`src/rtl/result_display.sv`:
```
// rtl/result_display.sv - 16-bit binary to 5-digit BCD (serial double-dabble) with multiplexed 7-segment scan.
// Optional build macro: LEADING_ZERO_BLANK_EN blanks digits above the most significant nonzero digit.
module result_display #(
    parameter int SCAN_DIV = 1000
) (
    input  logic        CLK,
    input  logic        RST_N,
    input  logic        LOAD,
    input  logic [15:0] DATA,
    output logic        BUSY,
    output logic        VALID,
    output logic [19:0] BCD,
    output logic [6:0]  SEG,
    output logic [4:0]  AN
);

    localparam int DIV_W = (SCAN_DIV > 2) ? $clog2(SCAN_DIV) : 1;

    typedef enum logic [1:0] {
        S_IDLE,
        S_CONVERT,
        S_SHOW
    } state_t;

    state_t       r_state, w_state_nxt;
    logic [15:0]  r_shift, w_shift_nxt;
    logic [19:0]  r_scratch, w_scratch_nxt;
    logic [4:0]   r_cnt, w_cnt_nxt;
    logic [19:0]  r_bcd, w_bcd_nxt;
    logic         r_valid, w_valid_nxt;
    logic         r_busy, w_busy_nxt;
    logic [DIV_W-1:0] r_div, w_div_nxt;
    logic [2:0]   r_idx, w_idx_nxt;
    logic [6:0]   r_seg, w_seg_nxt;
    logic [4:0]   r_an, w_an_nxt;

    logic [19:0]  w_adj;
    logic [19:0]  w_scratch_shifted;
    logic         w_div_term;
    logic [3:0]   w_nib;
    logic         w_show;

    function automatic logic [6:0] seg_decode(input logic [3:0] d);
        logic [6:0] s;
        case (d)
            4'd0:    s = 7'b1000000;
            4'd1:    s = 7'b1111001;
            4'd2:    s = 7'b0100100;
            4'd3:    s = 7'b0110000;
            4'd4:    s = 7'b0011001;
            4'd5:    s = 7'b0010010;
            4'd6:    s = 7'b0000010;
            4'd7:    s = 7'b1111000;
            4'd8:    s = 7'b0000000;
            4'd9:    s = 7'b0010000;
            default: s = 7'h7F;
        endcase
        return s;
    endfunction

    // Add-3 correction on every nibble at once, ahead of the shift.
    always_comb begin
        w_adj = r_scratch;
        for (int i = 0; i < 5; i++) begin
            if (r_scratch[4*i +: 4] >= 4'd5) begin
                w_adj[4*i +: 4] = r_scratch[4*i +: 4] + 4'd3;
            end
        end
    end

    assign w_scratch_shifted = {w_adj[18:0], r_shift[15]};

    always_comb begin
        w_state_nxt   = r_state;
        w_shift_nxt   = r_shift;
        w_scratch_nxt = r_scratch;
        w_cnt_nxt     = r_cnt;
        w_bcd_nxt     = r_bcd;
        w_valid_nxt   = r_valid;
        w_busy_nxt    = r_busy;
        case (r_state)
            S_IDLE, S_SHOW: begin
                if (LOAD) begin
                    w_shift_nxt   = DATA;
                    w_scratch_nxt = 20'd0;
                    w_cnt_nxt     = 5'd16;
                    w_busy_nxt    = 1'b1;
                    w_state_nxt   = S_CONVERT;
                end
            end
            S_CONVERT: begin
                w_scratch_nxt = w_scratch_shifted;
                w_shift_nxt   = {r_shift[14:0], 1'b0};
                w_cnt_nxt     = r_cnt - 5'd1;
                if (r_cnt == 5'd1) begin
                    w_bcd_nxt   = w_scratch_shifted;
                    w_valid_nxt = 1'b1;
                    w_busy_nxt  = 1'b0;
                    w_state_nxt = S_SHOW;
                end
            end
            default: begin
                w_state_nxt = S_IDLE;
                w_busy_nxt  = 1'b0;
            end
        endcase
    end

    assign w_div_term = (r_div == DIV_W'(SCAN_DIV - 1));
    assign w_div_nxt  = w_div_term ? '0 : r_div + DIV_W'(1);

    always_comb begin
        w_idx_nxt = r_idx;
        if (w_div_term) begin
            w_idx_nxt = (r_idx == 3'd4) ? 3'd0 : r_idx + 3'd1;
        end
    end

    // Drive segments from next-cycle state so SEG/AN always match idx, BCD and VALID.
    always_comb begin
        case (w_idx_nxt)
            3'd0:    w_nib = w_bcd_nxt[3:0];
            3'd1:    w_nib = w_bcd_nxt[7:4];
            3'd2:    w_nib = w_bcd_nxt[11:8];
            3'd3:    w_nib = w_bcd_nxt[15:12];
            default: w_nib = w_bcd_nxt[19:16];
        endcase
    end

`ifdef LEADING_ZERO_BLANK_EN
    logic [4:0] w_nz;
    logic [4:0] w_keep;
    always_comb begin
        w_nz = 5'd0;
        for (int i = 0; i < 5; i++) begin
            w_nz[i] = (w_bcd_nxt[4*i +: 4] != 4'd0);
        end
    end
    assign w_keep = {w_nz[4], |w_nz[4:3], |w_nz[4:2], |w_nz[4:1], 1'b1};
    assign w_show = w_keep[w_idx_nxt];
`else
    assign w_show = 1'b1;
`endif

    always_comb begin
        w_an_nxt  = 5'b11111;
        w_seg_nxt = 7'h7F;
        if (w_valid_nxt && w_show) begin
            w_an_nxt  = ~(5'b00001 << w_idx_nxt);
            w_seg_nxt = seg_decode(w_nib);
        end
    end

    always_ff @(posedge CLK or negedge RST_N) begin
        if (!RST_N) begin
            r_state   <= S_IDLE;
            r_shift   <= 16'd0;
            r_scratch <= 20'd0;
            r_cnt     <= 5'd0;
            r_bcd     <= 20'd0;
            r_valid   <= 1'b0;
            r_busy    <= 1'b0;
            r_div     <= '0;
            r_idx     <= 3'd0;
            r_seg     <= 7'h7F;
            r_an      <= 5'b11111;
        end else begin
            r_state   <= w_state_nxt;
            r_shift   <= w_shift_nxt;
            r_scratch <= w_scratch_nxt;
            r_cnt     <= w_cnt_nxt;
            r_bcd     <= w_bcd_nxt;
            r_valid   <= w_valid_nxt;
            r_busy    <= w_busy_nxt;
            r_div     <= w_div_nxt;
            r_idx     <= w_idx_nxt;
            r_seg     <= w_seg_nxt;
            r_an      <= w_an_nxt;
        end
    end

    assign BUSY  = r_busy;
    assign VALID = r_valid;
    assign BCD   = r_bcd;
    assign SEG   = r_seg;
    assign AN    = r_an;

endmodule

```
`config.mk`:
```
export PLATFORM = ihp-sg13g2
export DESIGN_NAME = result_display
export DESIGN_NICKNAME = d
export VERILOG_FILES = /design/src/rtl/result_display.sv
export SDC_FILE = /design/constraint.sdc
export NUM_CORES = 1
export LEC_CHECK = 0
export ABC_AREA = 1
export BUFFER_PORTS_ARGS = -buffer_cell sg13g2_buf_2
export CORE_ASPECT_RATIO = 0.5
export CORE_MARGIN = 25
export CORE_UTILIZATION = 52
export CTS_CLUSTER_SIZE = 5
export DETAILED_ROUTE_END_ITERATION = 8
export GPL_TIMING_DRIVEN = 0
export PLACE_DENSITY = 0.79
export SKIP_LAST_GASP = 1
export SYNTH_ARGS = -nofsm -noshare
export SYNTH_HDL_FRONTEND = slang
export SYNTH_SLANG_ARGS = --single-unit
```
`constraint.sdc`:
```
create_clock -name CLK -period 1.4 [get_ports CLK]
set_input_delay 0.28 -clock CLK [delete_from_list [all_inputs] [get_ports CLK]]
set_output_delay 0.28 -clock CLK [all_outputs]
set_load 0.02 [all_outputs]
```
==> results of run 1 <==
-- flip-flops by register name, indices dropped and copies added (netlist names) --
register,flops
BCD,20
r_scratch,20
r_cnt,5
SEG,7
VALID,1
r_state,2
r_shift,16
AN,5
r_div,10
r_idx,3
-- per-layer routing --
layer   vias to the layer above  track usage [%]
Metal1                     2045                -
Metal2                     1806             18.3
Metal3                      129             10.5
Metal4                        5            0.335
Metal5                        -                0
-- logic make-up after synthesis --
kind of cell,after synthesis,synth area share [%]
multiplexers,8,1.81
XOR/XNOR,12,2.17
flip-flops,89,54.2
buffers and inverters,95,7.78
AO/OA/AOI/OAI,70,8.82
AND/OR/NAND/NOR,244,25.2
-- layout by cell type (no fill, tap or decap), drive strengths merged --
cell,n
nor2,51
xor2,3
a21o,1
o21ai,40
nor2b,15
xnor2,9
nor3,29
nand2b,8
a21oi,16
nand3b,1
mux2,8
nand3,22
and2,1
inv,86
nand2,117
buf,175
dfrbpq,89
a221oi,13
-- how the worst min path moves through the flow --
stage,start,slack (ns),to
after floorplan,r_div[1],0.26,r_div[1]
after global placement,r_div[1],0.27,r_div[1]
after detailed placement,r_div[1],0.27,r_div[1]
after CTS,DATA[0],0.14,r_shift[0]
after global routing,DATA[0],0.14,r_shift[0]
final,DATA[0],0.15,r_shift[0]
-- per-stage QoR --
stage / setup TNS, ns / setup slack, ns / util, % / power (mW) / instances
5_1_grt: -2.53 / -0.402 / 70.8 / 11.5 / 684
3_3_place_gp: -18.96 / -0.230 / 58.5 / 7.75 / 570
4_1_cts: -2.12 / -0.181 / 68.9 / 10.8 / 666
2_1_floorplan: -0.0873 / -0.0374 / - / 6.94 / 518
6_report: -1.81 / -0.279 / 70.8 / 10.9 / 684
3_5_place_dp: -4.36 / -0.460 / 60.0 / 7.93 / 600
-- cell type report --
type | count | area (sq um) | share of cell area (%)
multi-input combinational | 334 | 3160 | 30.7
timing repair buffer | 134 | 1250 | 12.1
sequential | 89 | 4380 | 42.4
buffer | 16 | 225 | 2.18
inverter | 79 | 450 | 4.36
clock inverter | 7 | 38.1 | 0.370
clock buffer | 25 | 807 | 7.83
-- critical path, delay by kind of cell, from the launching register on --
kind | cells | cell delay [ns]
DFF | 1 | 0.18
buffers and inverters | 4 | 0.30
and+or+nand+nor | 11 | 0.94
AOI/OAI and AO/OA | 1 | 0.13
-- repair_timing --
action,in CTS,in global routing
hold buffers,0,0
endpoints found under the setup margin,7,39
resized for setup,35,40
pin swaps,25,27
setup buffers,34,24
-- power by group through the flow --
| stage | Sequential [mW] | Clock (mW) | Combinational, mW |
|---|---|---|---|
| after global placement | 5.01 | 0 | 2.74 |
| after detailed placement | 5.03 | 0 | 2.90 |
| after floorplan | 5.10 | 0 | 1.84 |
| after global routing | 5.05 | 2.73 | 3.71 |
| after CTS | 5.00 | 2.62 | 3.15 |
| final | 5.00 | 2.59 | 3.33 |
==> impl_metrics.toml, run 1 <==
[die]
die_y_um = 138
die_w_um = 226
nWellTaps = 0
core_area_sq_um = 14600
start_util_pct = 55.2
ioPinCount = 53
die_area_sq_um = 31200
rows = 22

[final_layout]
area_delta_synth_final_pct = 28.2
drive_above_1_share_pct = 23.8
final_nets = 690
diodes = 0
final_area_sq_um = 10300
fillers = 621

[routing]
highest_layer = "Metal5"
metal3WireLength_um = 6530
wl_metal2_um = 8880
wirelength_um = 16400
wl_per_cell_um = 23.9
route.metal4.wl_um = 840
drt-vias-per-instance = 5.83
antenna_left = 0
vias = 3985
drc_errors = 0
drt_iter0_drc = 316
first_pass_iters = 4

[cts]
clk_path_buf_depth = 2
cts_max_level = 4
path_clk_slew_ns = 0.03
cts_buffers = 17
cts_tree = "built"
clock-sinks = 89
cts_root_buf = "buf_8"
clock_latency_ns = 0.30

[logic_synthesis]
synth_top_flop_cell = "dfrbpq_1"
synth_cells = 518
synth_area_sq_um = 8040
synth_common_cells = "nand2_1, dfrbpq_1, inv_1"
synth_area_leaders = "dfrbpq_1, nand2_1, inv_1"
synth_area_leader_cell = "dfrbpq_1"
post_synth_num_cell_types = 27
syn_area_per_cell_sq_um = 15.5
ys_seq_area_share_pct = 54.2
synth_most_common_cell = "nand2_1"
ys.warnings.count = 1
synth-seq-cells = 89
synth.top_cell.area_share_pct = 54.2
synth_nets = 537

[sta]
finalCriticalPeriod_ns = 1.68
setup_viol = 7
slew_violations = 0
tightest_slew_ns = 0.279
drv_fanout = 1
max_slew_margin_pct = 88.9
finalHoldViolCount = 0
fin_ws_ns = -0.279
rsz0062_at_grt = "yes"
max_freq_mhz = 596
finalCritPeriodShare_pct = 120
hold_slack_ns = 0.148
skew_ns = 0.00784

[critical_path]
path_cells = "nor2b_2, nand3_1, nor2_2, buf_8, inv_4, buf_8, buf_16, nand2_1, o21ai_1, nand2_1, nand2_1, nor2_2, nand2_2, nand2_2, nand2_2, nor3_2"
rr_worst_depth = 16
crit_fanout = 8
slowest_delay_ns = 0.18
start_kind = "flip-flop"
cp.required_ns = 1.57
arrival_ns = 1.85
critPathCapture = "SEG[3]"
r2r_slack_ns = -0.28
cp-startpoint = "r_cnt[0]"
r2r-start = "r_cnt[0]"
slowest_stage = "dfrbpq_2"
r2r-end = "SEG[3]"
critPathCaptureType = "flip-flop"
critPathKind = "reg -> reg"

[placement]
gp_congestion = 0.486
hpwl_um = 11700
dpl_cell_area_sq_um = 8740
io_buffers = 52

[power]
clkPwrFrac_pct = 23.7
switching_share_pct = 28.0
power_switching_mw = 3.06
power.density_nw_per_um2 = 1060
max-vdd-ir-drop_mv = 12.8
p_seq_share_pct = 45.8
p_leak_nw = 357
p_int_mw = 7.86
pwr-share-comb_pct = 30.5

[global_route]
grt_use_total_pct = 7.05
grt_pass1_wl_um = 25500
grt_pass1_vias = 3982
antenna_found_initial = 0
grt_max_degree = 17
grt.overflow.total = 0

[status]
failed_checks = "max-fanout violations, negative setup slack"
status = "finished, violations left"

[flow_run]
cap_violations = 0

[min_path]
hp-class = "in -> reg"
worstHoldPathCells = 3
No activity file was read; power rests on OpenSTA's default activity.
==> run 2: changes to the inputs <==
--- a/config.mk
+++ b/config.mk
@@ -7,6 +7,7 @@
 export LEC_CHECK = 0
 export ABC_AREA = 1
 export BUFFER_PORTS_ARGS = -buffer_cell sg13g2_buf_2
+export CAP_MARGIN = 20
 export CORE_ASPECT_RATIO = 0.5
 export CORE_MARGIN = 25
 export CORE_UTILIZATION = 52
@@ -14,6 +15,7 @@
 export DETAILED_ROUTE_END_ITERATION = 8
 export GPL_TIMING_DRIVEN = 0
 export PLACE_DENSITY = 0.79
+export REMOVE_ABC_BUFFERS = 1
 export SKIP_LAST_GASP = 1
 export SYNTH_ARGS = -nofsm -noshare
 export SYNTH_HDL_FRONTEND = slang
==> run 2 against run 1 <==
Net effect:
- the flow still finishes with violations (max-fanout violations, negative setup slack)
- flip-flop and latch count unchanged
- die area unchanged
- cell count up 1.6%
- critical path type unchanged
- critical endpoint is now SEG[6]
- largest power group unchanged
- highest routed layer is now Metal4
==> impl_metrics.toml, run 2 (synthesis results as in run 1) <==
[final_layout]
mostFrequentLayoutCells = "nand2_1, buf_1, inv_1"
area_delta_synth_final_pct = 30.4
fin_util_pct = 72.0
drive_above_1_share_pct = 26.0
fillers = 600
final_nets = 709
diodes = 0

[sta]
finalCriticalPeriod_ns = 1.74
finalSetupTns_ns = -2.26
fin_ws_ns = -0.344
max_slew_margin_pct = 88.0
max_freq_mhz = 573
finalHoldViolCount = 0
setup_viol = 7
drv_fanout = 1
hold_slack_ns = 0.156
finalCritPeriodShare_pct = 125
slew_violations = 0
tightest_slew_ns = 0.301
skew_ns = 0.00472
rsz0062_at_grt = "yes"

[routing]
drt_iter0_drc = 397
wl_per_cell_um = 25.3
drc_errors = 0
wl_metal2_um = 9440
wirelength_um = 17600
antenna_left = 0
first_pass_iters = 5
metal3WireLength_um = 7050
vias = 4100
drt-vias-per-instance = 5.90
route.metal4.wl_um = 1070

[global_route]
grt.overflow.total = 0
grt_use_total_pct = 7.56
antenna_found_initial = 0
grt_pass1_vias = 4114
grt_pass1_wl_um = 27500
grt_max_degree = 17

[cts]
clk_path_buf_depth = 2
cts_root_buf = "buf_8"
path_clk_slew_ns = 0.03
cts_max_level = 4
clock_latency_ns = 0.30
cts_hold_buffers = 0
cts_buffers = 17
cts_tree = "built"
clock-sinks = 89

[critical_path]
path_delay_family = "simple AND/OR/NAND/NOR gates"
critPathCaptureType = "flip-flop"
rr_worst_depth = 15
slowest_stage = "dfrbpq_2"
slowest_delay_ns = 0.19
path_cells = "nor2b_2, nand3_1, nor2_2, buf_8, buf_16, inv_8, buf_16, o21ai_1, nand2_1, nand2_1, nor2_2, buf_2, nor2_2, nor2b_2, nor3_2"
arrival_ns = 1.92
r2r-start = "r_cnt[0]"
start_kind = "flip-flop"
cp_common_cell = "nor2_2"
critPathBufInv = 5
critPathKind = "reg -> reg"
crit_fanout = 8
cp.required_ns = 1.58
r2r_slack_ns = -0.34
r2r-end = "SEG[6]"

[power]
finalPower_mw = 11.1
p_int_mw = 7.93
clkPwrFrac_pct = 22.6
power_switching_mw = 3.16
power.density_nw_per_um2 = 1060
max-vdd-ir-drop_mv = 18.9
pwr-share-comb_pct = 32.3
p_seq_share_pct = 45.1
switching_share_pct = 28.5
p_leak_nw = 348

[die]
core_area_sq_um = 14600
die_y_um = 138
rows = 22
die_area_sq_um = 31200
ioPinCount = 53
die_w_um = 226
nWellTaps = 0
start_util_pct = 55.2

[min_path]
hp-class = "in -> reg"
hold_path_end = "r_shift[0]"
min-delay-start = "DATA[0]"
worstHoldPathCells = 3

[placement]
gp_congestion = 0.486
io_buffers = 52
hpwl_um = 11400

[flow_run]
cap_violations = 0

[status]
failed_checks = "max-fanout violations, negative setup slack"
status = "finished, violations left"
[run 2: changes by cell type in the layout (fill, tap and decap cells not counted), moves of 6 or more]
cell / before / now
buf_1: 81 / 89
buf_8: 6 / 13
nor2_1: 38 / 32
nor2_2: 13 / 19
[run 2: area by class of cell]
type | instances | area [sq um] | area share [%]
Clock buffer | 17 | 749 | 7.15
Clock inverter | 7 | 38.1 | 0.363
Inverter | 79 | 461 | 4.39
Multi-Input combinational cell | 334 | 3220 | 30.7
Sequential cell | 89 | 4380 | 41.8
Timing Repair Buffer | 169 | 1630 | 15.6
[run 2: what timing repair did]
action | in CTS | in global routing
endpoints found under the hold margin | 0 | 0
resized for setup | 89 | 23
setup buffers | 84 | 16
pin swaps | 29 | 18
endpoints found under the setup margin | 73 | 29
[run 2: metrics by stage]
stage,setup slack (ns),area [sq um],instances
floorplan,-1.23,7850,502
global placement,-2.24,8320,554
detailed placement,-1.07,8630,596
CTS,-0.197,10400,698
global route,-0.433,10500,695
finish,-0.344,10500,695
[run 2: worst max-delay path by stage]
stage / from / end / slack [ns] / depth (start not counted)
6_report: r_cnt[0] / SEG[6] / -0.34 / 15
5_1_grt: r_cnt[0] / SEG[6] / -0.43 / 15
4_1_cts: r_cnt[0] / SEG[6] / -0.20 / 16
3_5_place_dp: r_state[0] / SEG[3] / -1.07 / 19
3_3_place_gp: r_state[0] / SEG[3] / -2.24 / 14
2_1_floorplan: r_state[0] / SEG[3] / -1.23 / 14
[run 2: tightest hold or removal path: cells and delay by family]
kind	cells	cell delay (ns)
compound gates	1	0.04
buf+inv	1	0.06
simple gates	1	0.04
[run 2: metal layers]
layer   GRT usage, %  share of wire, %
Metal5             0                 0
Metal4        0.0977               6.1
Metal3          10.9                40
Metal2          20.3                54
[run 2: power groups by stage]
stage | combinational, mW | sequential, mW | clock (mW)
floorplan | 1.74 | 5.09 | 0
global placement | 2.64 | 4.98 | 0
detailed placement | 2.85 | 5.01 | 0
CTS | 3.40 | 4.99 | 2.53
global route | 3.94 | 5.06 | 2.64
finish | 3.58 | 5.01 | 2.51
==> run 3: changes to the inputs <==
--- a/config.mk
+++ b/config.mk
@@ -10,11 +10,11 @@
 export CAP_MARGIN = 20
 export CORE_ASPECT_RATIO = 0.5
 export CORE_MARGIN = 25
-export CORE_UTILIZATION = 52
+export CORE_UTILIZATION = 30
 export CTS_CLUSTER_SIZE = 5
 export DETAILED_ROUTE_END_ITERATION = 8
 export GPL_TIMING_DRIVEN = 0
-export PLACE_DENSITY = 0.79
+export PLACE_DENSITY = 0.51
 export REMOVE_ABC_BUFFERS = 1
 export SKIP_LAST_GASP = 1
 export SYNTH_ARGS = -nofsm -noshare
==> run 3 against run 2 <==
Net effect:
- the flow still finishes with violations (max-fanout violations, negative setup slack)
- die area grew 50%
- maximum frequency grew 6.5%
- flip-flop and latch count is the same
- sequential share of layout area grew 1.0 points
- largest cell class unchanged
- highest routed layer unchanged
- non-clock buffer count shrank 33
==> impl_metrics.toml, run 3 (synthesis results as in run 1) <==
[sta]
max_slew_margin_pct = 89.6
finalCriticalPeriod_ns = 1.64
finalHoldViolCount = 0
skew_ns = 0.00515
max_freq_mhz = 611
fin_ws_ns = -0.238
slew_violations = 0
finalCritPeriodShare_pct = 117
tightest_slew_ns = 0.260
hold_slack_ns = 0.164
drv_fanout = 1
setup_viol = 7
rsz0062_at_grt = "yes"

[die]
core_area_sq_um = 26200
die_area_sq_um = 46700
nWellTaps = 0
rows = 30
die_w_um = 282
start_util_pct = 30.7
die_y_um = 166
ioPinCount = 53

[final_layout]
fin_util_pct = 38.9
multi_input_area_sq_um = 3170
final_nets = 676
final_common_cell = "nand2_1"
fillers = 1670
drive_above_1_share_pct = 23.0
diodes = 0
mostFrequentLayoutCells = "nand2_1, dfrbpq_1, inv_1"
regArea_sq_um = 4370
area_delta_synth_final_pct = 26.8

[global_route]
grt_use_total_pct = 4.74
grt_pass1_wl_um = 26200
grt_pass1_vias = 3882
grt.overflow.total = 0
antenna_found_initial = 0
grt_max_degree = 17

[critical_path]
cp.required_ns = 1.58
start_kind = "flip-flop"
arrival_ns = 1.82
path_cells = "nor2b_2, nand3_1, nor2_2, buf_8, buf_16, buf_8, mux2_1, nor2b_1, nor2_1, nand2_2, nor2_2, nor2b_2, nor3_2"
crit_fanout = 7
slowest_delay_ns = 0.18
critPathCaptureType = "flip-flop"
critPathKind = "reg -> reg"
slowest_stage = "dfrbpq_2"

[cts]
path_clk_slew_ns = 0.03
cts_tree = "built"
cts_hold_buffers = 0
cts_root_buf = "buf_8"
clock_latency_ns = 0.30
clock-sinks = 89
cts_buffers = 17
clk_path_buf_depth = 2
cts_max_level = 4

[routing]
antenna_left = 0
metal3WireLength_um = 7090
wl_metal2_um = 8940
drt_iter0_drc = 206
route.metal4.wl_um = 364
first_pass_iters = 5
wirelength_um = 16400
vias = 3710
wl_per_cell_um = 24.8
highest_layer = "Metal4"
drt-vias-per-instance = 5.60
drc_errors = 0

[min_path]
hp-class = "in -> reg"

[status]
failed_checks = "max-fanout violations, negative setup slack"
status = "finished, violations left"

[placement]
hpwl_um = 12300
io_buffers = 52
gp_congestion = 0.463

[power]
power.density_nw_per_um2 = 1070
p_leak_nw = 1060
max-vdd-ir-drop_mv = 18.7

[flow_run]
cap_violations = 0
run 3: power by group:
part | total (mW) | switching (mW) | internal (mW)
logic | 3.36 | 1.95 | 1.41
clock network | 2.55 | 0.824 | 1.72
registers | 4.99 | 0.267 | 4.72
run 3: final timing paths:
| path | slack, ns | from | cells after the start | to |
|---|---|---|---|---|
| setup reg to reg | -0.24 | r_cnt[0] | 13 | SEG[3] |
| max in group asynchronous | 0.38 | RST_N | 5 | r_scratch[2] |
| setup / recovery | -0.24 | r_cnt[0] | 13 | SEG[3] |
| hold reg to reg | 0.28 | r_div[0] | 1 | r_div[0] |
| min in group asynchronous | 0.47 | RST_N | 3 | r_state[0] |
| hold / removal | 0.16 | DATA[0] | 3 | r_shift[0] |
run 3: final cells by class:
cell class / count / area share, %
Clock buffer: 17 / 7.35
Timing Repair Buffer: 136 / 13.7
Multi-Input combinational cell: 334 / 31.1
Inverter: 79 / 4.72
Sequential cell: 89 / 42.8
Clock inverter: 7 / 0.374
run 3: worst max-delay path: cells and delay by family (launching register included):
kind	cells	cell delay [ns]
simple gates	9	0.92
flops	1	0.18
mux	1	0.17
buf+inv	3	0.26
run 3: metrics by stage:
stage	area, sq um	cells	setup WS [ns]	setup TNS [ns]	power (mW)
after global routing	10200	662	-0.350	-2.46	11.6
after detailed placement	8630	597	-1.42	-40.94	7.90
final	10200	662	-0.238	-1.44	10.9
after global placement	8320	554	-2.43	-125.59	7.76
after floorplan	7850	502	-1.23	-38.20	6.83
after CTS	10100	657	-0.248	-4.39	10.9
run 3: per-layer routing:
layer   vias to the layer above  global-route usage (%)
Metal5                        -                       0
Metal4                        0                  0.0181
Metal3                       48                    7.47
Metal2                     1652                    11.9
Metal1                     2010                       -
run 3: repair_timing:
item / 4_1_cts / 5_1_grt
setup endpoints to repair: 68 / 34
setup buffers: 40 / 7
pin swaps: 24 / 13
resized for setup: 67 / 23
